The PDK used here is IHP SG13G2 with a modified .lib file: the timing, capacitance and power values were changed, while the .lef, .gds and wire RC files are unchanged. All results below are for the modified .lib, and differ from what the original PDK gives.

`src/rtl/div_pkg.sv`:
```
// rtl/div_pkg.sv - float12 field widths, scheduler FSM states and infinity constants
package div_pkg;

  localparam int DATA_W_DFLT = 12;
  localparam int SIGN_BIT    = DATA_W_DFLT - 1;
  localparam int EXP_W       = 5;
  localparam int MAN_W       = 6;

  localparam logic [EXP_W-1:0] INF_EXP = 5'h1F;
  localparam logic [MAN_W-1:0] INF_MAN = 6'h00;

  typedef enum logic [1:0] {
    ST_IDLE  = 2'd0,
    ST_ISSUE = 2'd1,
    ST_WAIT  = 2'd2,
    ST_RESP  = 2'd3
  } state_e;

  function automatic logic [SIGN_BIT:0] make_inf(input logic sign);
    return {sign, INF_EXP, INF_MAN};
  endfunction

  // Exponent and mantissa both zero, sign ignored: +0 and -0 alike.
  function automatic logic is_zero_mag(input logic [SIGN_BIT:0] v);
    return (v[EXP_W+MAN_W-1:0] == '0);
  endfunction

endpackage

```
`src/rtl/div_rr_arb.sv`:
```
// rtl/div_rr_arb.sv - two-requester round-robin arbiter, one-hot grant, priority moves on accept
module div_rr_arb #(
  parameter int RR_INIT = 0
) (
  input  logic       clk,
  input  logic       rst_n,
  input  logic [1:0] req_i,
  input  logic       accept_i,
  input  logic       accept_id_i,
  output logic [1:0] gnt_o
);

  logic prio_q;

  always_comb begin
    gnt_o = req_i;
    if (req_i == 2'b11) begin
      gnt_o = prio_q ? 2'b10 : 2'b01;
    end
  end

  // Priority passes to whichever requester was not just served.
  always_ff @(posedge clk or negedge rst_n) begin
    if (!rst_n) begin
      prio_q <= (RR_INIT != 0);
    end else if (accept_i) begin
      prio_q <= ~accept_id_i;
    end
  end

endmodule

```
`src/rtl/div_scheduler.sv`:
```
// rtl/div_scheduler.sv - shares one external divider between two requesters, one op in flight
// Optional zero-divisor bypass to infinity enabled by DIV_SCHED_ZERO_BYPASS_EN.
module div_scheduler
  import div_pkg::*;
#(
  parameter int DATA_W  = 12,
  parameter int RR_INIT = 0
) (
  input  logic              clk,
  input  logic              rst_n,
  input  logic              req0_valid,
  output logic              req0_ready,
  input  logic [DATA_W-1:0] req0_a,
  input  logic [DATA_W-1:0] req0_b,
  input  logic              req1_valid,
  output logic              req1_ready,
  input  logic [DATA_W-1:0] req1_a,
  input  logic [DATA_W-1:0] req1_b,
  output logic              resp0_valid,
  input  logic              resp0_ready,
  output logic [DATA_W-1:0] resp0_data,
  output logic              resp1_valid,
  input  logic              resp1_ready,
  output logic [DATA_W-1:0] resp1_data,
  output logic [DATA_W-1:0] div_a,
  output logic [DATA_W-1:0] div_b,
  output logic              div_start,
  input  logic              div_done,
  input  logic [DATA_W-1:0] div_result
);

  state_e            state_q;
  logic [DATA_W-1:0] a_q, b_q, resp_data_q;
  logic              gnt_id_q;
  logic              div_start_q;
  logic [1:0]        resp_valid_q;

  logic [1:0]        gnt;
  logic              accept;
  logic [DATA_W-1:0] sel_a_d, sel_b_d;

  div_rr_arb #(.RR_INIT(RR_INIT)) u_arb (
    .clk        (clk),
    .rst_n      (rst_n),
    .req_i      ({req1_valid, req0_valid}),
    .accept_i   (accept),
    .accept_id_i(gnt_id_q),
    .gnt_o      (gnt)
  );

  assign accept  = (state_q == ST_RESP) && (gnt_id_q ? resp1_ready : resp0_ready);
  assign sel_a_d = gnt[1] ? req1_a : req0_a;
  assign sel_b_d = gnt[1] ? req1_b : req0_b;

  // Ready only in IDLE and only toward the granted requester, so nothing ungranted is latched.
  assign req0_ready  = (state_q == ST_IDLE) && gnt[0];
  assign req1_ready  = (state_q == ST_IDLE) && gnt[1];
  assign div_a       = a_q;
  assign div_b       = b_q;
  assign div_start   = div_start_q;
  assign resp0_valid = resp_valid_q[0];
  assign resp1_valid = resp_valid_q[1];
  assign resp0_data  = resp_data_q;
  assign resp1_data  = resp_data_q;

  always_ff @(posedge clk or negedge rst_n) begin
    if (!rst_n) begin
      state_q      <= ST_IDLE;
      a_q          <= '0;
      b_q          <= '0;
      gnt_id_q     <= 1'b0;
      div_start_q  <= 1'b0;
      resp_valid_q <= 2'b00;
      resp_data_q  <= '0;
    end else begin
      div_start_q <= 1'b0;
      case (state_q)
        ST_IDLE: begin
          if (|gnt) begin
            a_q      <= sel_a_d;
            b_q      <= sel_b_d;
            gnt_id_q <= gnt[1];
`ifdef DIV_SCHED_ZERO_BYPASS_EN
            if (is_zero_mag(sel_b_d)) begin
              resp_data_q  <= make_inf(sel_a_d[SIGN_BIT] ^ sel_b_d[SIGN_BIT]);
              resp_valid_q <= gnt;
              state_q      <= ST_RESP;
            end else begin
              div_start_q <= 1'b1;
              state_q     <= ST_ISSUE;
            end
`else
            div_start_q <= 1'b1;
            state_q     <= ST_ISSUE;
`endif
          end
        end
        ST_ISSUE: begin
          state_q <= ST_WAIT;
        end
        ST_WAIT: begin
          if (div_done) begin
            resp_data_q  <= div_result;
            resp_valid_q <= gnt_id_q ? 2'b10 : 2'b01;
            state_q      <= ST_RESP;
          end
        end
        ST_RESP: begin
          if (accept) begin
            resp_valid_q <= 2'b00;
            state_q      <= ST_IDLE;
          end
        end
        default: begin
          state_q <= ST_IDLE;
        end
      endcase
    end
  end

endmodule

```
`config.mk`:
```
export PLATFORM = ihp-sg13g2
export DESIGN_NAME = div_scheduler
export DESIGN_NICKNAME = d
export VERILOG_FILES = /design/src/rtl/div_pkg.sv /design/src/rtl/div_rr_arb.sv /design/src/rtl/div_scheduler.sv
export SDC_FILE = /design/constraint.sdc
export NUM_CORES = 1
export LEC_CHECK = 0
export BUFFER_PORTS_ARGS = -buffer_cell sg13g2_buf_2
export CORE_MARGIN = 20
export CORE_UTILIZATION = 49
export CTS_CLUSTER_DIAMETER = 50
export DETAILED_ROUTE_END_ITERATION = 8
export LIB_FILES = /design/modified/sg13g2_stdcell_typ_1p20V_25C.lib
export PLACE_DENSITY = 0.83
export SYNTH_ARGS = -nofsm -noshare
export SYNTH_HDL_FRONTEND = slang
export SYNTH_SLANG_ARGS = --single-unit
export TNS_END_PERCENT = 10
```
`constraint.sdc`:
```
create_clock -name clk -period 2.25 [get_ports clk]
set_clock_uncertainty 0.2 [all_clocks]
set_input_delay 0.1125 -clock clk [delete_from_list [all_inputs] [get_ports clk]]
set_output_delay 0.1125 -clock clk [all_outputs]
set_load 0.02 [all_outputs]
```
`ihp-sg13g2_excerpts/config.mk`:
```
# From ihp-sg13g2/config.mk (excerpt)
# A value set with ?= is a default, which the design's own settings replace.
export DONT_USE_CELLS += \
sg13g2_lgcp_1 \
sg13g2_sighold \
sg13g2_slgcp_1 \
sg13g2_dfrbp_2
export MIN_ROUTING_LAYER    ?= Metal2
export MAX_ROUTING_LAYER    ?= Metal5
```
`ihp-sg13g2_excerpts/tech.lef`:
```
# From ihp-sg13g2/lef/sg13g2_tech.lef (excerpt)
LAYER Metal2
  TYPE ROUTING ;
  DIRECTION VERTICAL ;
  PITCH 0.48 ;
  WIDTH 0.20 ;
END Metal2
LAYER Metal3
  TYPE ROUTING ;
  DIRECTION HORIZONTAL ;
  PITCH 0.42 ;
  WIDTH 0.20 ;
END Metal3
LAYER Metal4
  TYPE ROUTING ;
  DIRECTION VERTICAL ;
  PITCH 0.48 ;
  WIDTH 0.20 ;
END Metal4
LAYER Metal5
  TYPE ROUTING ;
  DIRECTION HORIZONTAL ;
  PITCH 0.42 ;
  WIDTH 0.20 ;
END Metal5
# From ihp-sg13g2/lef/sg13g2_stdcell.lef (excerpt)
SITE CoreSite
  CLASS CORE ;
  SIZE 0.48 BY 3.78 ;
END CoreSite
```
`ihp-sg13g2_excerpts/setRC.tcl`:
```
# From ihp-sg13g2/setRC.tcl (excerpt)
# Resistance in kohm and capacitance in pF, per um of wire. Final timing uses extracted values instead.
set_layer_rc -layer Metal2 -resistance 2.53519E-03 -capacitance 1.69121E-04
set_layer_rc -layer Metal3 -resistance 1.54329E-03 -capacitance 1.82832E-04
set_layer_rc -layer Metal4 -resistance 6.31424E-04 -capacitance 1.66454E-04
set_layer_rc -layer Metal5 -resistance 6.84051E-04 -capacitance 8.57431E-05
set_wire_rc -signal -resistance 2.07259E-03 -capacitance 1.73072E-04
set_wire_rc -clock -resistance 2.48603E-03 -capacitance 1.44812E-04
```
`ihp-sg13g2_excerpts/modified/cells.lib`:
```
/* modified .lib: these are not the original PDK's values */
/* An excerpt, not the whole library; the values are the modified ones that the flow read. Cells:
   for some kinds of gate, the type with the most total area after synthesis of run 1. Some cells of
   the worst setup path after layout of run 1 are included. Delay tables are given for some arcs of
   that path, cut to the rows and columns near its slews and loads. Where several tables fit an
   arc's edges, the slowest sets its delay; tables that set no delay on this path are left out. The
   other tables are samples, cut to their first index points. Everything else is left out. */
/* /design/modified/sg13g2_stdcell_typ_1p20V_25C.lib (modified) */
library (sg13g2_stdcell_typ_1p20V_25C) {
  delay_model : table_lookup;
  capacitive_load_unit (1,pf);
  leakage_power_unit : "1pW";
  time_unit : "1ns";
  voltage_unit : "1V";
  nom_voltage : 1.2;
  power_lut_template (POWER_7x7ds1) {
    variable_1 : input_transition_time;
    variable_2 : total_output_net_capacitance;
  }
  lu_table_template (TIMING_DELAY_7x7ds1) {
    variable_1 : input_net_transition;
    variable_2 : total_output_net_capacitance;
  }
  power_lut_template (passive_POWER_7x1ds1) {
    variable_1 : input_transition_time;
  }
  cell (sg13g2_a221oi_1) {
    area : 14.5152;
    cell_leakage_power : 113.656;
    pin (Y) {
      direction : "output";
      function : "!((A1*A2)+(B1*B2)+C1)";
      timing () {
        related_pin : "C1";
        timing_sense : negative_unate;
        timing_type : combinational;
        when : "(!A1 * !A2 * B1 * !B2)";
        cell_rise (TIMING_DELAY_7x7ds1) {
          index_1 ("0.0186, 0.0966");
          index_2 ("0.001, 0.0234");
          values ( \
            "0.0590103, 0.221048", \
            "0.0865564, 0.252375" \
          );
        }
      }
      internal_power () {
        related_pin : "C1";
        rise_power (POWER_7x7ds1) {
          index_1 ("0.0186, 0.0966");
          index_2 ("0.001, 0.0234");
          values ( \
            "0.00371819, 0.00402994", \
            "0.00357524, 0.0037915" \
          );
        }
      }
    }
    pin (A1) {
      direction : "input";
      capacitance : 0.00302588;
    }
    pin (A2) {
      direction : "input";
      capacitance : 0.00306252;
    }
    pin (B1) {
      direction : "input";
      capacitance : 0.00298302;
    }
    pin (B2) {
      direction : "input";
      capacitance : 0.003081;
    }
    pin (C1) {
      direction : "input";
      capacitance : 0.00291302;
    }
  }
  cell (sg13g2_and2_1) {
    area : 9.072;
    cell_leakage_power : 118.345;
    pin (X) {
      direction : "output";
      function : "(A*B)";
      timing () {
        related_pin : "A";
        timing_sense : positive_unate;
        timing_type : combinational;
        cell_rise (TIMING_DELAY_7x7ds1) {
          index_1 ("0.0186, 0.0966");
          index_2 ("0.001, 0.0234, 0.039");
          values ( \
            "0.0656345, 0.133731, 0.176997", \
            "0.0975023, 0.166563, 0.209753" \
          );
        }
      }
    }
    pin (A) {
      direction : "input";
      capacitance : 0.00320363;
    }
    pin (B) {
      direction : "input";
      capacitance : 0.00319551;
    }
  }
  cell (sg13g2_buf_1) {
    area : 7.2576;
    cell_leakage_power : 68.3965;
    pin (X) {
      direction : "output";
      function : "A";
      timing () {
        related_pin : "A";
        timing_sense : positive_unate;
        timing_type : combinational;
        cell_fall (TIMING_DELAY_7x7ds1) {
          index_1 ("0.0186, 0.0966, 0.174");
          index_2 ("0.0234, 0.039");
          values ( \
            "0.0744448, 0.0985141", \
            "0.0980738, 0.122189", \
            "0.11279, 0.13698" \
          );
        }
      }
    }
    pin (A) {
      direction : "input";
      capacitance : 0.00208232;
    }
  }
  cell (sg13g2_dfrbpq_1) {
    area : 48.9888;
    cell_leakage_power : 352.256;
    pin (Q) {
      direction : "output";
      function : "IQ";
      timing () {
        related_pin : "CLK";
        timing_sense : non_unate;
        timing_type : rising_edge;
        cell_fall (TIMING_DELAY_7x7ds1) {
          index_1 ("0.0186, 0.0966, 0.174");
          index_2 ("0.0234, 0.039");
          values ( \
            "0.198662, 0.231544", \
            "0.23451, 0.267523", \
            "0.258502, 0.291478" \
          );
        }
      }
    }
    pin (CLK) {
      direction : "input";
      capacitance : 0.00293586;
      internal_power () {
        rise_power (passive_POWER_7x1ds1) {
          index_1 ("0.0186, 0.0966, 0.174");
          values ( \
            "0.0131457, 0.012686, 0.0127174" \
          );
        }
      }
    }
    pin (D) {
      direction : "input";
      capacitance : 0.0015048;
    }
    pin (RESET_B) {
      direction : "input";
      capacitance : 0.00539186;
    }
    ff (IQ,IQN) {
      clear : "RESET_B'";
      clocked_on : "CLK";
      next_state : "D";
    }
  }
  cell (sg13g2_inv_1) {
    area : 5.4432;
    cell_leakage_power : 35.2818;
    pin (Y) {
      direction : "output";
      function : "!(A)";
      timing () {
        related_pin : "A";
        timing_sense : negative_unate;
        timing_type : combinational;
        cell_rise (TIMING_DELAY_7x7ds1) {
          index_1 ("0.0186, 0.0966");
          index_2 ("0.001, 0.0234, 0.039");
          values ( \
            "0.0230325, 0.0950845, 0.143513", \
            "0.0446134, 0.142664, 0.193023" \
          );
        }
      }
    }
    pin (A) {
      direction : "input";
      capacitance : 0.00392841;
    }
  }
  cell (sg13g2_mux2_1) {
    area : 18.144;
    cell_leakage_power : 229.095;
    pin (X) {
      direction : "output";
      function : "(!S*A0)+(S*A1)";
      timing () {
        related_pin : "A0";
        timing_sense : positive_unate;
        timing_type : combinational;
        cell_rise (TIMING_DELAY_7x7ds1) {
          index_1 ("0.0186, 0.0966, 0.174");
          index_2 ("0.001, 0.0234");
          values ( \
            "0.0629876, 0.119291", \
            "0.0913016, 0.14787", \
            "0.110569, 0.16785" \
          );
        }
      }
    }
    pin (A0) {
      direction : "input";
      capacitance : 0.0025303;
    }
    pin (A1) {
      direction : "input";
      capacitance : 0.002625;
    }
    pin (S) {
      direction : "input";
      capacitance : 0.00459578;
    }
  }
  cell (sg13g2_nand2_1) {
    area : 7.2576;
    cell_leakage_power : 74.746;
    pin (Y) {
      direction : "output";
      function : "!(A*B)";
      timing () {
        related_pin : "A";
        timing_sense : negative_unate;
        timing_type : combinational;
        cell_rise (TIMING_DELAY_7x7ds1) {
          index_1 ("0.0186, 0.0966");
          index_2 ("0.001, 0.0234, 0.039");
          values ( \
            "0.0245354, 0.0938091, 0.140504", \
            "0.047202, 0.139874, 0.188234" \
          );
        }
      }
    }
    pin (A) {
      direction : "input";
      capacitance : 0.00288593;
    }
    pin (B) {
      direction : "input";
      capacitance : 0.00297812;
    }
  }
  cell (sg13g2_nor3_2) {
    area : 16.3296;
    cell_leakage_power : 107.712;
    pin (Y) {
      direction : "output";
      function : "!(A+B+C)";
      timing () {
        related_pin : "A";
        timing_sense : negative_unate;
        timing_type : combinational;
        cell_rise (TIMING_DELAY_7x7ds1) {
          index_1 ("0.0186, 0.0966, 0.174");
          index_2 ("0.001, 0.0468, 0.078");
          values ( \
            "0.0663294, 0.260787, 0.391238", \
            "0.0901459, 0.286777, 0.4177", \
            "0.104286, 0.307428, 0.438388" \
          );
        }
      }
    }
    pin (A) {
      direction : "input";
      capacitance : 0.00599008;
    }
    pin (B) {
      direction : "input";
      capacitance : 0.00598187;
    }
    pin (C) {
      direction : "input";
      capacitance : 0.00579472;
    }
  }
  cell (sg13g2_o21ai_1) {
    area : 9.072;
    cell_leakage_power : 65.8528;
    pin (Y) {
      direction : "output";
      function : "!((A1+A2)*B1)";
      timing () {
        related_pin : "A1";
        timing_sense : negative_unate;
        timing_type : combinational;
        cell_rise (TIMING_DELAY_7x7ds1) {
          index_1 ("0.0186, 0.0966");
          index_2 ("0.001, 0.0234");
          values ( \
            "0.0474575, 0.158775", \
            "0.0676973, 0.181783" \
          );
        }
      }
      internal_power () {
        related_pin : "B1";
        rise_power (POWER_7x7ds1) {
          index_1 ("0.0186, 0.0966, 0.174");
          index_2 ("0.001, 0.0234");
          values ( \
            "0.00257195, 0.00335189", \
            "0.00233903, 0.00299344", \
            "0.00256422, 0.00277375" \
          );
        }
      }
    }
    pin (A1) {
      direction : "input";
      capacitance : 0.00333783;
    }
    pin (A2) {
      direction : "input";
      capacitance : 0.00330719;
    }
    pin (B1) {
      direction : "input";
      capacitance : 0.00317753;
    }
  }
  cell (sg13g2_or2_1) {
    area : 9.072;
    cell_leakage_power : 89.6181;
    pin (X) {
      direction : "output";
      function : "(A+B)";
      timing () {
        related_pin : "A";
        timing_sense : positive_unate;
        timing_type : combinational;
        cell_fall (TIMING_DELAY_7x7ds1) {
          index_1 ("0.0186, 0.0966");
          index_2 ("0.0234, 0.039");
          values ( \
            "0.203015, 0.249491", \
            "0.24195, 0.288467" \
          );
        }
      }
    }
    pin (A) {
      direction : "input";
      capacitance : 0.00254281;
    }
    pin (B) {
      direction : "input";
      capacitance : 0.00236603;
    }
  }
}
```
(results with the modified .lib)
# After elaboration in Yosys (flattened, before gate mapping)
# Cells that the tools add are included.
[totals]
register_bits = 43
input_bits = 67
output_inout_bits = 53
elab_cells = 40
[classes]
n_eq_ne = 7
n_mux = 14
bitwise = 1
reduce_logical = 10
[ops]
columns = ["operator", "n"]
rows = [
  ["12-bit two-way mux", 2],
  ["2-bit two-way mux", 7],
  ["2-bit one-hot mux with 4 select lines", 1],
  ["2-bit == test, second input constant", 3],
  ["3-bit AND reduction", 2],
  ["2-bit != test, second input constant", 2],
  ["2-bit one-hot mux with 2 select lines", 1],
  ["2-bit AND reduction", 2],
  ["1-bit logical AND", 3],
  ["1-bit two-way mux", 3],
  ["2-bit by 1-bit == test with 1-bit output, second input constant", 1],
  ["2-bit logical NOT", 1],
  ["2-bit by 1-bit != test with 1-bit output, second input constant", 1],
  ["2-bit nonzero test", 1],
  ["2-bit OR reduction", 1],
  ["1-bit inverter", 1],
]

# Logic depth before layout (Yosys ltp)
# Gate-level depths: netlist of run 1.
[depth]
ltp_word = 5
depth_mapped = 6
mapped_depth_nobuf = 3

# Cells and area by module
# Synthesis of run 1 repeated with hierarchy kept, for this count alone.
[unflattened]
hier_cells = 152
hier_area_um2 = 3744.9
[by_module_without_submodules]
columns = ["mod", "n_inst", "cells_per_inst", "area_per_inst_um2", "seq_area_each_um2"]
rows = [
  ["div_scheduler", 1, 145, 3637.9, 2057.5],
  ["div_rr_arb", 1, 7, 107.0, 49.0],
]

# Least setup slack after synthesis of run 1
# OpenSTA, ideal clock, no wires.
[synth_path]
path_kind = "reg-to-reg"
from = "reg state_q[0]"
to = "reg gnt_id_q"
setup_time_ns = 0.112
arrival_ns = 0.652
required_time_ns = 1.938
setup_slack_ns = 1.286
path_stages_with_launch = 5
path_cell_list = "dfrbpq_1 > or2_1 > buf_4 > nor3_2 > a21o_1"
[synth_between]
elab_chain_len = 2
[synth_lines]
columns = ["item", "line", "rtl"]
rows = [
  ["from (decl)", "div_scheduler.sv:32", "state_e state_q;"],
  ["from (signal assigned)", "div_scheduler.sv:68", "state_q <= ST_IDLE;"],
  ["from (signal assigned)", "div_scheduler.sv:94", "state_q <= ST_ISSUE;"],
  ["from (signal assigned)", "div_scheduler.sv:99", "state_q <= ST_WAIT;"],
  ["2-bit logical NOT", "div_scheduler.sv:77", "case (state_q)"],
  ["2-bit AND reduction (no line)", "n/a", ""],
  ["to (signal assigned)", "div_scheduler.sv:82", "gnt_id_q <= gnt[1];"],
  ["to (decl)", "div_scheduler.sv:34", "logic gnt_id_q;"],
]
# Every way passes these cells.
# A chain may end at the register's enable or synchronous reset.

# Worst setup path in the final report of run 1
[layout_path]
from = "reg state_q[0]"
to = "reg a_q[7], in the netlist div_a[7]"
[layout_between]
elab_chain_len = 2
[layout_lines]
columns = ["item", "line", "rtl"]
rows = [
  ["2-bit logical NOT", "div_scheduler.sv:77", ""],
  ["2-bit AND reduction (no line)", "n/a", ""],
  ["to (signal assigned)", "div_scheduler.sv:80", "a_q <= sel_a_d;"],
  ["to (decl)", "div_scheduler.sv:33", "logic [DATA_W-1:0] a_q, b_q, resp_data_q;"],
]
# Every way passes these cells.

# Use of the excerpt's cells after synthesis of run 1
[synth_cell_usage]
columns = ["cell", "n", "area_um2"]
rows = [
  ["dfrbpq_1", 43, 2106.5],
  ["a221oi_1", 24, 348.4],
  ["o21ai_1", 26, 235.9],
  ["and2_1", 25, 226.8],
  ["mux2_1", 12, 217.7],
  ["inv_1", 28, 152.4],
  ["buf_1", 20, 145.2],
  ["nand2_1", 5, 36.3],
  ["or2_1", 2, 18.1],
  ["nor3_2", 1, 16.3],
  ["other types (14)", 55, 615.9],
  ["all cells", 241, 4119.5],
]

# Worst setup path after layout of run 1, arc by arc
# Loads are pin plus wire capacitance. Wire resistance can move a delay away from a plain table lookup.
[layout_launch]
path_kind = "reg-to-reg"
launch_clock_arrival_ns = 0.1498
[layout_path_arcs]
columns = ["cell", "pins", "edges", "input_wire_delay_ns", "input_transition_ns", "fanout", "load_cap_pF", "arc_delay_ns", "t_out_ns"]
rows = [
  ["dfrbpq_1", "CLK -> Q", "rise -> fall", 0.0000, 0.0320, 6, 0.0246, 0.2072, 0.3570],
  ["or2_1", "A -> X", "fall -> fall", 0.0002, 0.0771, 6, 0.0302, 0.2521, 0.6092],
  ["buf_1", "A -> X", "fall -> fall", 0.0002, 0.1355, 6, 0.0244, 0.1068, 0.7162],
  ["buf_1", "A -> X", "fall -> fall", 0.0004, 0.0571, 8, 0.0368, 0.1066, 0.8232],
  ["a221oi_1", "C1 -> Y", "fall -> rise", 0.0001, 0.0823, 1, 0.0066, 0.1224, 0.9457],
  ["a22oi_1", "B2 -> Y", "rise -> fall", 0.0001, 0.1428, 1, 0.0026, 0.0751, 1.0209],
]
[layout_capture]
arrival_ns = 1.0209
required_time_ns = 2.0782
setup_slack_ns = 1.0574

(results with the modified .lib)
==> results of run 1 <==
## registers in the layout (all words and copies together) (netlist names)
signal and cells:
resp_valid_q 2, gnt_id_q 1, state_q 2, div_b 12, u_arb.prio_q 1, div_a 12
div_start 1, resp0_data 12
## power by group through the flow
stage / Sequential [mW] / Clock, mW / Combinational (mW)
after global placement: 1.97 / 0 / 1.16
after floorplan: 2.15 / 0 / 0.562
after global routing: 2.02 / 0.422 / 1.32
after detailed placement: 1.99 / 0 / 1.18
after CTS: 1.98 / 0.387 / 1.22
final: 1.99 / 0.385 / 1.22
## critical path, cell delays in order (launching register included)
cell	delay, ps
dfrbpq_1	210
or2_1	250
buf_1	110
buf_1	110
a221oi_1	120
a22oi_1	80
## per-layer routing
layer / wire length, um / GRT usage (%)
Metal2: 5980 / 23.6
Metal3: 5120 / 14.1
Metal4: 409 / 0.216
Metal5: 0 / 0
## cell type report
type	count	area, um^2
inverters	29	160
fillers	341	1970
clock buffers	14	203
multi-input cells	136	1540
repair buffers	192	1950
flip-flops and latches	43	2110
## worst max path at each step
stage,start,to,cells after the start
2_1_floorplan,state_q[0],gnt_id_q,4
3_3_place_gp,state_q[0],div_a[8],5
3_5_place_dp,req1_valid,div_a[11],8
4_1_cts,state_q[0],div_a[5],5
5_1_grt,state_q[0],div_a[1],5
6_report,state_q[0],div_a[7],5
## cells in the final DEF, fill, tap and decap left out, drive strengths merged
| cell type | synthesis | layout |
|---|---|---|
| a21o | 1 | 1 |
| a21oi | 4 | 4 |
| a221oi | 24 | 24 |
| a22oi | 26 | 26 |
| and2 | 25 | 25 |
| buf | 33 | 168 |
| dfrbpq | 43 | 43 |
| dlygate4sd3 | 0 | 38 |
| inv | 29 | 29 |
| mux2 | 12 | 12 |
| nand2 | 6 | 6 |
| nand2b | 2 | 2 |
| nand3 | 4 | 4 |
| nand3b | 1 | 1 |
| nor2 | 1 | 1 |
| nor2b | 1 | 1 |
| nor3 | 1 | 1 |
| o21ai | 26 | 26 |
| or2 | 2 | 2 |
## kinds of logic (layout without fill, tap and decap cells)
logic type | after synthesis | after routing | synth area share [%]
simple gates | 43 | 43 | 9.82
mux | 12 | 12 | 5.29
compound gates | 81 | 81 | 22.2
buf+inv | 62 | 235 | 11.5
flops | 43 | 43 | 51.1
## metrics by stage
step                      instance area, um^2  hold WS, ps  cells
after floorplan                          4120         4.66    241
after global placement                   5140         55.1    362
after detailed placement                 5140         56.8    362
after CTS                                5960         3.86    414
after global routing                     5960         15.8    414
final                                    5960         6.04    414
## what timing repair did
item | in CTS | in global routing
hold endpoints to repair | 43 | 0
gates resized for setup | 0 | 0
hold buffers | 38 | 0
setup buffers | 0 | 0
==> results_dict.tcl, run 1 <==
set metrics [dict create \
    syn_nets 308 \
    syn_std_cell_area_um2 4120 \
    worst_hold_path.endpoint "resp_valid_q[0]" \
    clockPowerShare_pct 10.7 \
    wl_mm 11.5 \
    gp_weighted_congestion 0.577 \
    worstSetupStartpointType "flip-flop" \
    grt_pass1_vias 2496 \
    worst_slack_at_placement_ps 1050 \
    postSynthRegisterBits 43 \
    reg2reg_from "state_q[0]" \
    synth_largest_area_cell "dfrbpq_1" \
    max-vdd-ir-drop_mv 6.44 \
    clock_tree.htree_level_count 3 \
    finish.utilization_pct 75.2 \
    fp.dieH_um 132 \
    detail_route.first_pass.iterations 4 \
    p_leak_nw 111 \
    critical_path_class "flip-flop to flip-flop" \
    power.switching_mw 1.05 \
    grt_pass1_wl_mm 17.7 \
    timing.critical_path.to_type "flip-flop" \
    yosysTopAreaCellShare_pct 51.1 \
    grt.overflow.total 0 \
    area_growth_syn_to_layout_pct 44.7 \
    worstPathRequired_ps 2080 \
    finalCritPeriodShare_pct 53.0 \
    cts_num_sinks 43 \
    antenna_left 0 \
    netlist_instances 241 \
    critical_path_arrival_ps 1020 \
    post_route_cells_drive_above_1_share_pct 33.6 \
    post-route-min-period_ps 1190 \
    leading_cell_type_by_number_of_instances_after_synthesis "dfrbpq_1" \
    pwr_density_cell_nw_per_um2 602 \
    hold_path_startpoint "div_done" \
    layout.nets 478 \
    fin_ws_ps 1060 \
    timing.rr.end "div_a[7]" \
    post_synth_most_frequent_cells "43 x dfrbpq_1, 28 x inv_1, 26 x a22oi_1, 26 x o21ai_1, 25 x and2_1" \
    synth_top_flop_cell "dfrbpq_1" \
    worst_slew_margin_rel_pct 93.1 \
    timing.setup.tns_ps 0 \
    post_synth.cell_area_avg_um2 17.1 \
    drt_iter0_markers 183 \
    worst-path-max-fanout 8 \
    synthTopCellsByArea "dfrbpq_1 51%, a221oi_1 8.5%, a22oi_1 6.8%, o21ai_1 5.7%, and2_1 5.5%" \
    wl_per_cell_um 27.8 \
    viasPerCell 5.79 \
    port_buffers 119 \
    synth_seq_area_share_pct 51.1 \
    max_cap_viol_count 0 \
    initial_core_util_pct 52.0 \
    pin_count 120 \
    clock_latency_ps 150 \
    die-area_um2 17300 \
    n_tap_cell 0 \
    cts-buffers-inserted 9 \
    hold_viol 0 \
    maxClockFrequency_ghz 0.838 \
    initial_antenna_violation_count 0 \
    antenna_cells 0 \
    worst_slew_pin_slew_ps 174 \
    clkTransAtPathRegs_ps 30 \
    globalRouteTotalUtil_pct 9.18 \
    setup-violations-final 0 \
    report.final.slew_viol_count 0 \
    power.share.combinational_pct 33.9 \
    drcViolationCount 0 \
    synthesis.yosys.warnings 1 \
    r2r.worst_path.cells 5 \
    worst_hold_path_type "input pin to flip-flop" \
    internal_power_mw 2.54 \
    p_sw_share_pct 29.3 \
    cts.root.buffer_cell "buf_4" \
    grt_setup_unrepaired "no" \
    ctsLongestPathBuffers 2 \
    power_frac_seq_pct 55.3 \
    detailroute.via_count 2398 \
    fin_total_pwr_mw 3.59 \
    drv_fanout 0 \
    cts_tree "done" \
    ff2ff_setup_slack_ps 1060 \
    grt_start_max_net_pins 9 \
    fp.coreArea_um2 7930 \
    dp_hpwl_mm 8.53 \
    run_status "finished clean" \
    placement_rows 23 \
    cell_variety_after_synth 24 \
    min_delay_path_depth 3 \
    chipWidth_um 132 \
]
Power figures use the tool's default switching activity.
==> run 2: changes to the inputs <==
--- a/config.mk
+++ b/config.mk
@@ -7,11 +7,11 @@
 export LEC_CHECK = 0
 export BUFFER_PORTS_ARGS = -buffer_cell sg13g2_buf_2
 export CORE_MARGIN = 20
-export CORE_UTILIZATION = 49
+export CORE_UTILIZATION = 43
 export CTS_CLUSTER_DIAMETER = 50
 export DETAILED_ROUTE_END_ITERATION = 8
 export LIB_FILES = /design/modified/sg13g2_stdcell_typ_1p20V_25C.lib
-export PLACE_DENSITY = 0.83
+export PLACE_DENSITY = 0.77
 export SYNTH_ARGS = -nofsm -noshare
 export SYNTH_HDL_FRONTEND = slang
 export SYNTH_SLANG_ARGS = --single-unit
==> constraint.sdc (replaced) <==
create_clock -name clk -period 1.05 [get_ports clk]
set_clock_uncertainty 0.2 [all_clocks]
set_input_delay 0.0525 -clock clk [delete_from_list [all_inputs] [get_ports clk]]
set_output_delay 0.0525 -clock clk [all_outputs]
set_load 0.02 [all_outputs]
(results with the modified .lib)
==> run 2 against run 1 <==
Against the previous run: combinational power increased by 130%; register-to-register slack lost 1000 ps; sequential share of layout area is 2.7 points lower; flip-flop and latch count is the same; clock-buffer cell count unchanged; clock power increased by 110%; die area grew 9.6%; sequential power grew 110%; design area up 8.3%; critical path depth fell by 1; total power rose by 120%.
==> results_dict.tcl, run 2 (synthesized netlist as in run 1, its figures left out) <==
set metrics [dict create \
    run_status "finished clean" \
    metal2_wl_mm 6.42 \
    die-area_um2 19000 \
    wl_mm 12.2 \
    dr_wl_metal3_mm 5.28 \
    fp.dieH_um 138 \
    critical_path_class "flip-flop to output port" \
    multiInputGateArea_um2 1540 \
    n_tap_cell 0 \
    worst-path-max-fanout 5 \
    layout_fillers 436 \
    hold_viol 0 \
    fin_ws_ps 51.2 \
    maxClockFrequency_ghz 1.00 \
    finalCritPeriodShare_pct 95.1 \
    drv_fanout 0 \
    viasPerCell 5.66 \
    p_leak_nw 142 \
    worst_slew_pin_slew_ps 174 \
    worst_slack_at_placement_ps 46.3 \
    grt_start_max_net_pins 9 \
    ctsLongestPathBuffers 2 \
    globalRouteTotalUtil_pct 8.76 \
    antenna_cells 0 \
    chipWidth_um 138 \
    timing.critical_path.to_type "output port" \
    initial_antenna_violation_count 0 \
    fp.coreArea_um2 9210 \
    grt_pass1_wl_mm 18.5 \
    worst_slew_margin_rel_pct 93.1 \
    placement_rows 25 \
    most_frequent_standard_cell_in_the_layout_excluding_fill_and_tap_cells "buf_2" \
    port_buffers 119 \
    max_cap_viol_count 0 \
    detailroute.via_count 2540 \
    post_route_cells_drive_above_1_share_pct 35.6 \
    clock_tree.htree_level_count 3 \
    cts-buffers-inserted 9 \
    dr_wl_metal4_um 470 \
    report.final.slew_viol_count 0 \
    worstPathRequired_ps 800 \
    finish.utilization_pct 70.1 \
    cts_tree "done" \
    drcViolationCount 0 \
    highest_routing_layer_actually_used "Metal4" \
    post-route-min-period_ps 999 \
    area_growth_syn_to_layout_pct 56.7 \
    pin_count 120 \
    cts.root.buffer_cell "buf_4" \
    pwr_density_cell_nw_per_um2 1220 \
    ff_latch_area_um2 2110 \
    gp_weighted_congestion 0.612 \
    detail_route.first_pass.iterations 4 \
    worst_hold_path_type "input pin to flip-flop" \
    grt_setup_unrepaired "yes" \
    worstSetupStartpointType "flip-flop" \
    drt_iter0_markers 155 \
    dp_hpwl_mm 8.79 \
    critical_path_arrival_ps 750 \
    layout.nets 513 \
    grt.overflow.total 0 \
    clock_latency_ps 150 \
    initial_core_util_pct 44.7 \
    clkTransAtPathRegs_ps 30 \
    max-vdd-ir-drop_mv 10.3 \
    grt_pass1_vias 2617 \
    antenna_left 0 \
    fin_total_pwr_mw 7.87 \
    cts_num_sinks 43 \
    mostFrequentLayoutCells "132 x buf_2, 56 x dlygate4sd3_1, 41 x dfrbpq_1" \
    wl_per_cell_um 27.1 \
    setup-violations-final 0 \
]
## run 2: cell count changes in the layout (fill, tap and decap cells not counted), sizes merged
cell,change
dlygate4sd3,+18
buf,+17
## run 2: through the flow
stage | hold WS [ps] | instance area [um^2] | setup TNS, ps | std cells
3_3_place_gp | -5.88 | 5290 | 0 | 374
2_1_floorplan | -55.3 | 4120 | 0 | 241
3_5_place_dp | -3.46 | 5290 | 0 | 374
5_1_grt | 3.00 | 6460 | -0.594 | 449
6_report | 7.71 | 6460 | 0 | 449
4_1_cts | 0.0304 | 6410 | 0 | 444
## run 2: per-layer routing
metal | track usage (%) | up-vias
Metal5 | 0 | -
Metal1 | - | 1300
Metal3 | 13.2 | 87
Metal2 | 23.0 | 1153
Metal4 | 0 | 0
## run 2: power breakdown
part           switching (mW)  internal, mW
clock                   0.388         0.429
combinational            1.59          1.22
sequential              0.324          3.92
total                    2.30          5.57
## run 2: critical path: stages (launching register included)
cell      delay, ps
dfrbpq_2        180
or2_1           150
buf_2            70
nor3_2          110
buf_2            90
## run 2: final timing paths
kind | from | to | slack, ps | cells past startpoint
max in group asynchronous | rst_n | div_b[11] | 230 | 4
min reg2reg | div_b[9] | div_b[9] | 90 | 2
max reg2reg | u_arb.prio_q | div_b[10] | 50 | 5
max | state_q[1] | req1_ready | 50 | 4
min | req1_b[1] | div_b[1] | 8 | 4
min in group asynchronous | rst_n | resp0_data[3] | 110 | 2
## run 2: repair_timing
action                                 4_1_cts  5_1_grt
setup endpoints to repair                    0        7
gates resized for setup                      0        5
endpoints found under the hold margin       43        0
setup buffers                                0        5
hold buffers                                56        0
## run 2: layout make-up
cell class	count	area share [%]
multi-input combinational	136	23.9
sequential	43	32.7
clock buffer	14	3.15
inverter	29	2.47
timing repair buffer	227	37.8
==> run 3: changes to the inputs <==
--- a/config.mk
+++ b/config.mk
@@ -6,12 +6,14 @@
 export NUM_CORES = 1
 export LEC_CHECK = 0
 export BUFFER_PORTS_ARGS = -buffer_cell sg13g2_buf_2
+export CELL_PAD_IN_SITES_DETAIL_PLACEMENT = 1
+export CELL_PAD_IN_SITES_GLOBAL_PLACEMENT = 1
 export CORE_MARGIN = 20
-export CORE_UTILIZATION = 43
+export CORE_UTILIZATION = 33
 export CTS_CLUSTER_DIAMETER = 50
 export DETAILED_ROUTE_END_ITERATION = 8
 export LIB_FILES = /design/modified/sg13g2_stdcell_typ_1p20V_25C.lib
-export PLACE_DENSITY = 0.77
+export PLACE_DENSITY_LB_ADDON = 0.1
 export SYNTH_ARGS = -nofsm -noshare
 export SYNTH_HDL_FRONTEND = slang
 export SYNTH_SLANG_ARGS = --single-unit
(results with the modified .lib)
==> run 3 against run 2 <==
Against the previous run: combinational power fell by 1%; critical path depth rose by 1; highest routed layer unchanged; critical path type is now flip-flop to flip-flop; utilization fell by 16 points; die area rose by 21%; register-to-register slack barely moved; setup slack got worse by 13 ps; largest power group unchanged.
==> results_dict.tcl, run 3 (synthesized netlist as in run 1, its figures left out) <==
set metrics [dict create \
    critical_path.most_common_cell "buf_2" \
    worst_slack_at_placement_ps -10.2 \
    ctsLongestPathBuffers 2 \
    die-area_um2 23000 \
    max-vdd-ir-drop_mv 10.4 \
    reg2reg_from "state_q[0]" \
    p_sw_share_pct 28.7 \
    grt_start_max_net_pins 9 \
    worst_slew_pin_slew_ps 203 \
    chipWidth_um 152 \
    cts_tree "done" \
    drcViolationCount 0 \
    post-route-min-period_ps 1010 \
    pin_count 120 \
    report.final.slew_viol_count 0 \
    wl_mm 12.5 \
    ff2ff_setup_slack_ps 40 \
    clock_tree.htree_level_count 3 \
    maxClockFrequency_ghz 0.988 \
    grt_pass1_vias 2771 \
    critical_path_arrival_ps 840 \
    timing.critical_path.to_type "flip-flop" \
    dr_wl_metal3_mm 5.45 \
    most_frequent_standard_cell_in_the_layout_excluding_fill_and_tap_cells "buf_2" \
    timing.setup.tns_ps 0 \
    run_status "finished clean" \
    post_route_cells_drive_above_1_share_pct 36.3 \
    worst_slew_margin_rel_pct 91.9 \
    cts.root.buffer_cell "buf_4" \
    critical_path_class "flip-flop to flip-flop" \
    pwr_density_cell_nw_per_um2 1220 \
    fp.coreArea_um2 11800 \
    drt_iter0_markers 125 \
    grt_setup_unrepaired "yes" \
    n_tap_cell 0 \
    port_buffers 119 \
    r2r.worst_path.cells 5 \
    detail_route.first_pass.iterations 4 \
    p_leak_nw 212 \
    layout.nets 508 \
    grt_pass1_wl_mm 19.1 \
    clockPowerShare_pct 10.5 \
    timing.rr.end "div_a[4]" \
    mostFrequentLayoutCells "135 x buf_2, 55 x dlygate4sd3_1, 41 x dfrbpq_1" \
    area_growth_syn_to_layout_pct 55.2 \
    worst-path-max-fanout 8 \
    dr_wl_metal4_um 383 \
    finalCritPeriodShare_pct 96.4 \
    initial_core_util_pct 35.0 \
    wl_per_cell_um 28.1 \
    finish.utilization_pct 54.3 \
    fin_ws_ps 38.3 \
    gp_weighted_congestion 0.552 \
    drv_fanout 0 \
    finalHoldWorstSlack_ps 5.58 \
    critical_path.slowest_cell "dfrbpq_2" \
    crit_path_cell_trace "or2_1 -> buf_2 -> buf_2 -> a221oi_1 -> a22oi_1" \
    clkTransAtPathRegs_ps 30 \
    max_cap_viol_count 0 \
    dp_hpwl_mm 9.37 \
    fp.dieH_um 152 \
    power_frac_seq_pct 54.0 \
    antenna_cells 0 \
    cts_num_sinks 43 \
    hold_path_startpoint "req1_b[9]" \
    worst_hold_path_type "input pin to flip-flop" \
    detailroute.via_count 2454 \
    hold_viol 0 \
    power.switching_mw 2.24 \
    initial_antenna_violation_count 0 \
    placement_rows 28 \
    metal2_wl_mm 6.63 \
    globalRouteTotalUtil_pct 7.41 \
    worstPathRequired_ps 880 \
    internal_power_mw 5.55 \
    worst_hold_path.endpoint "div_b[9]" \
    min_delay_path_depth 4 \
    clock_latency_ps 150 \
    power.share.combinational_pct 35.5 \
    viasPerCell 5.53 \
    setup-violations-final 0 \
    cts-buffers-inserted 9 \
    antenna_left 0 \
    crit_path_max_incr_delay_ps 180 \
    worstSetupStartpointType "flip-flop" \
    grt.overflow.total 0 \
]
[run 3: cell count changes in the layout (fill, tap and decap cells not counted), sizes merged]
cell	change
buf	-4
dlygate4sd3	-1
[run 3: final cells by class]
type                            instances  area, um^2
Inverter                               29         160
Fill cell                             813        5390
Sequential cell                        43        2110
Clock buffer                           14         203
Timing Repair Buffer                  222        2380
Multi-Input combinational cell        136        1540
[run 3: worst max-delay path, delay by kind of cell (launching register included)]
kind / cells / cell delay (ps)
AOI/OAI and AO/OA: 2 / 200
and+or+nand+nor: 1 / 140
DFF: 1 / 180
buffers and inverters: 2 / 160
[run 3: repair_timing]
item                                    4_1_cts  5_1_grt
hold buffers                                 55        0
setup buffers                                 0        0
endpoints found under the setup margin        0       19
hold endpoints to repair                     49        0
resized for setup                             0        8
[run 3: power by group through the flow]
stage / combinational, mW / clock [mW] / sequential [mW]
2_1_floorplan: 1.20 / 0 / 4.61
3_3_place_gp: 2.64 / 0 / 4.21
3_5_place_dp: 2.67 / 0 / 4.22
4_1_cts: 2.79 / 0.854 / 4.21
5_1_grt: 3.03 / 0.916 / 4.28
6_report: 2.77 / 0.822 / 4.21
[run 3: routing by layer]
| metal | vias to the layer above | part of all wire (%) | global-route usage (%) |
|---|---|---|---|
| Metal1 | 1283 | - | - |
| Metal2 | 1123 | 53 | 18.5 |
| Metal3 | 48 | 44 | 11.8 |
| Metal4 | 0 | 3.1 | 0.158 |
| Metal5 | - | 0 | 0 |
[run 3: metrics by stage]
| stage | cells | power, mW | cell area, um^2 |
|---|---|---|---|
| final | 444 | 7.80 | 6400 |
| after global routing | 444 | 8.22 | 6400 |
| after floorplan | 241 | 5.82 | 4120 |
| after global placement | 375 | 6.85 | 5270 |
| after CTS | 444 | 7.85 | 6370 |
| after detailed placement | 375 | 6.89 | 5270 |
[run 3: worst max-delay path by stage]
stage / startpoint / to / depth (start not counted)
detailed placement: state_q[0] / div_a[4] / 5
finish: state_q[0] / div_a[4] / 5
global route: state_q[1] / req0_ready / 5
global placement: u_arb.prio_q / div_a[0] / 5
floorplan: state_q[0] / gnt_id_q / 4
CTS: state_q[0] / div_a[4] / 5
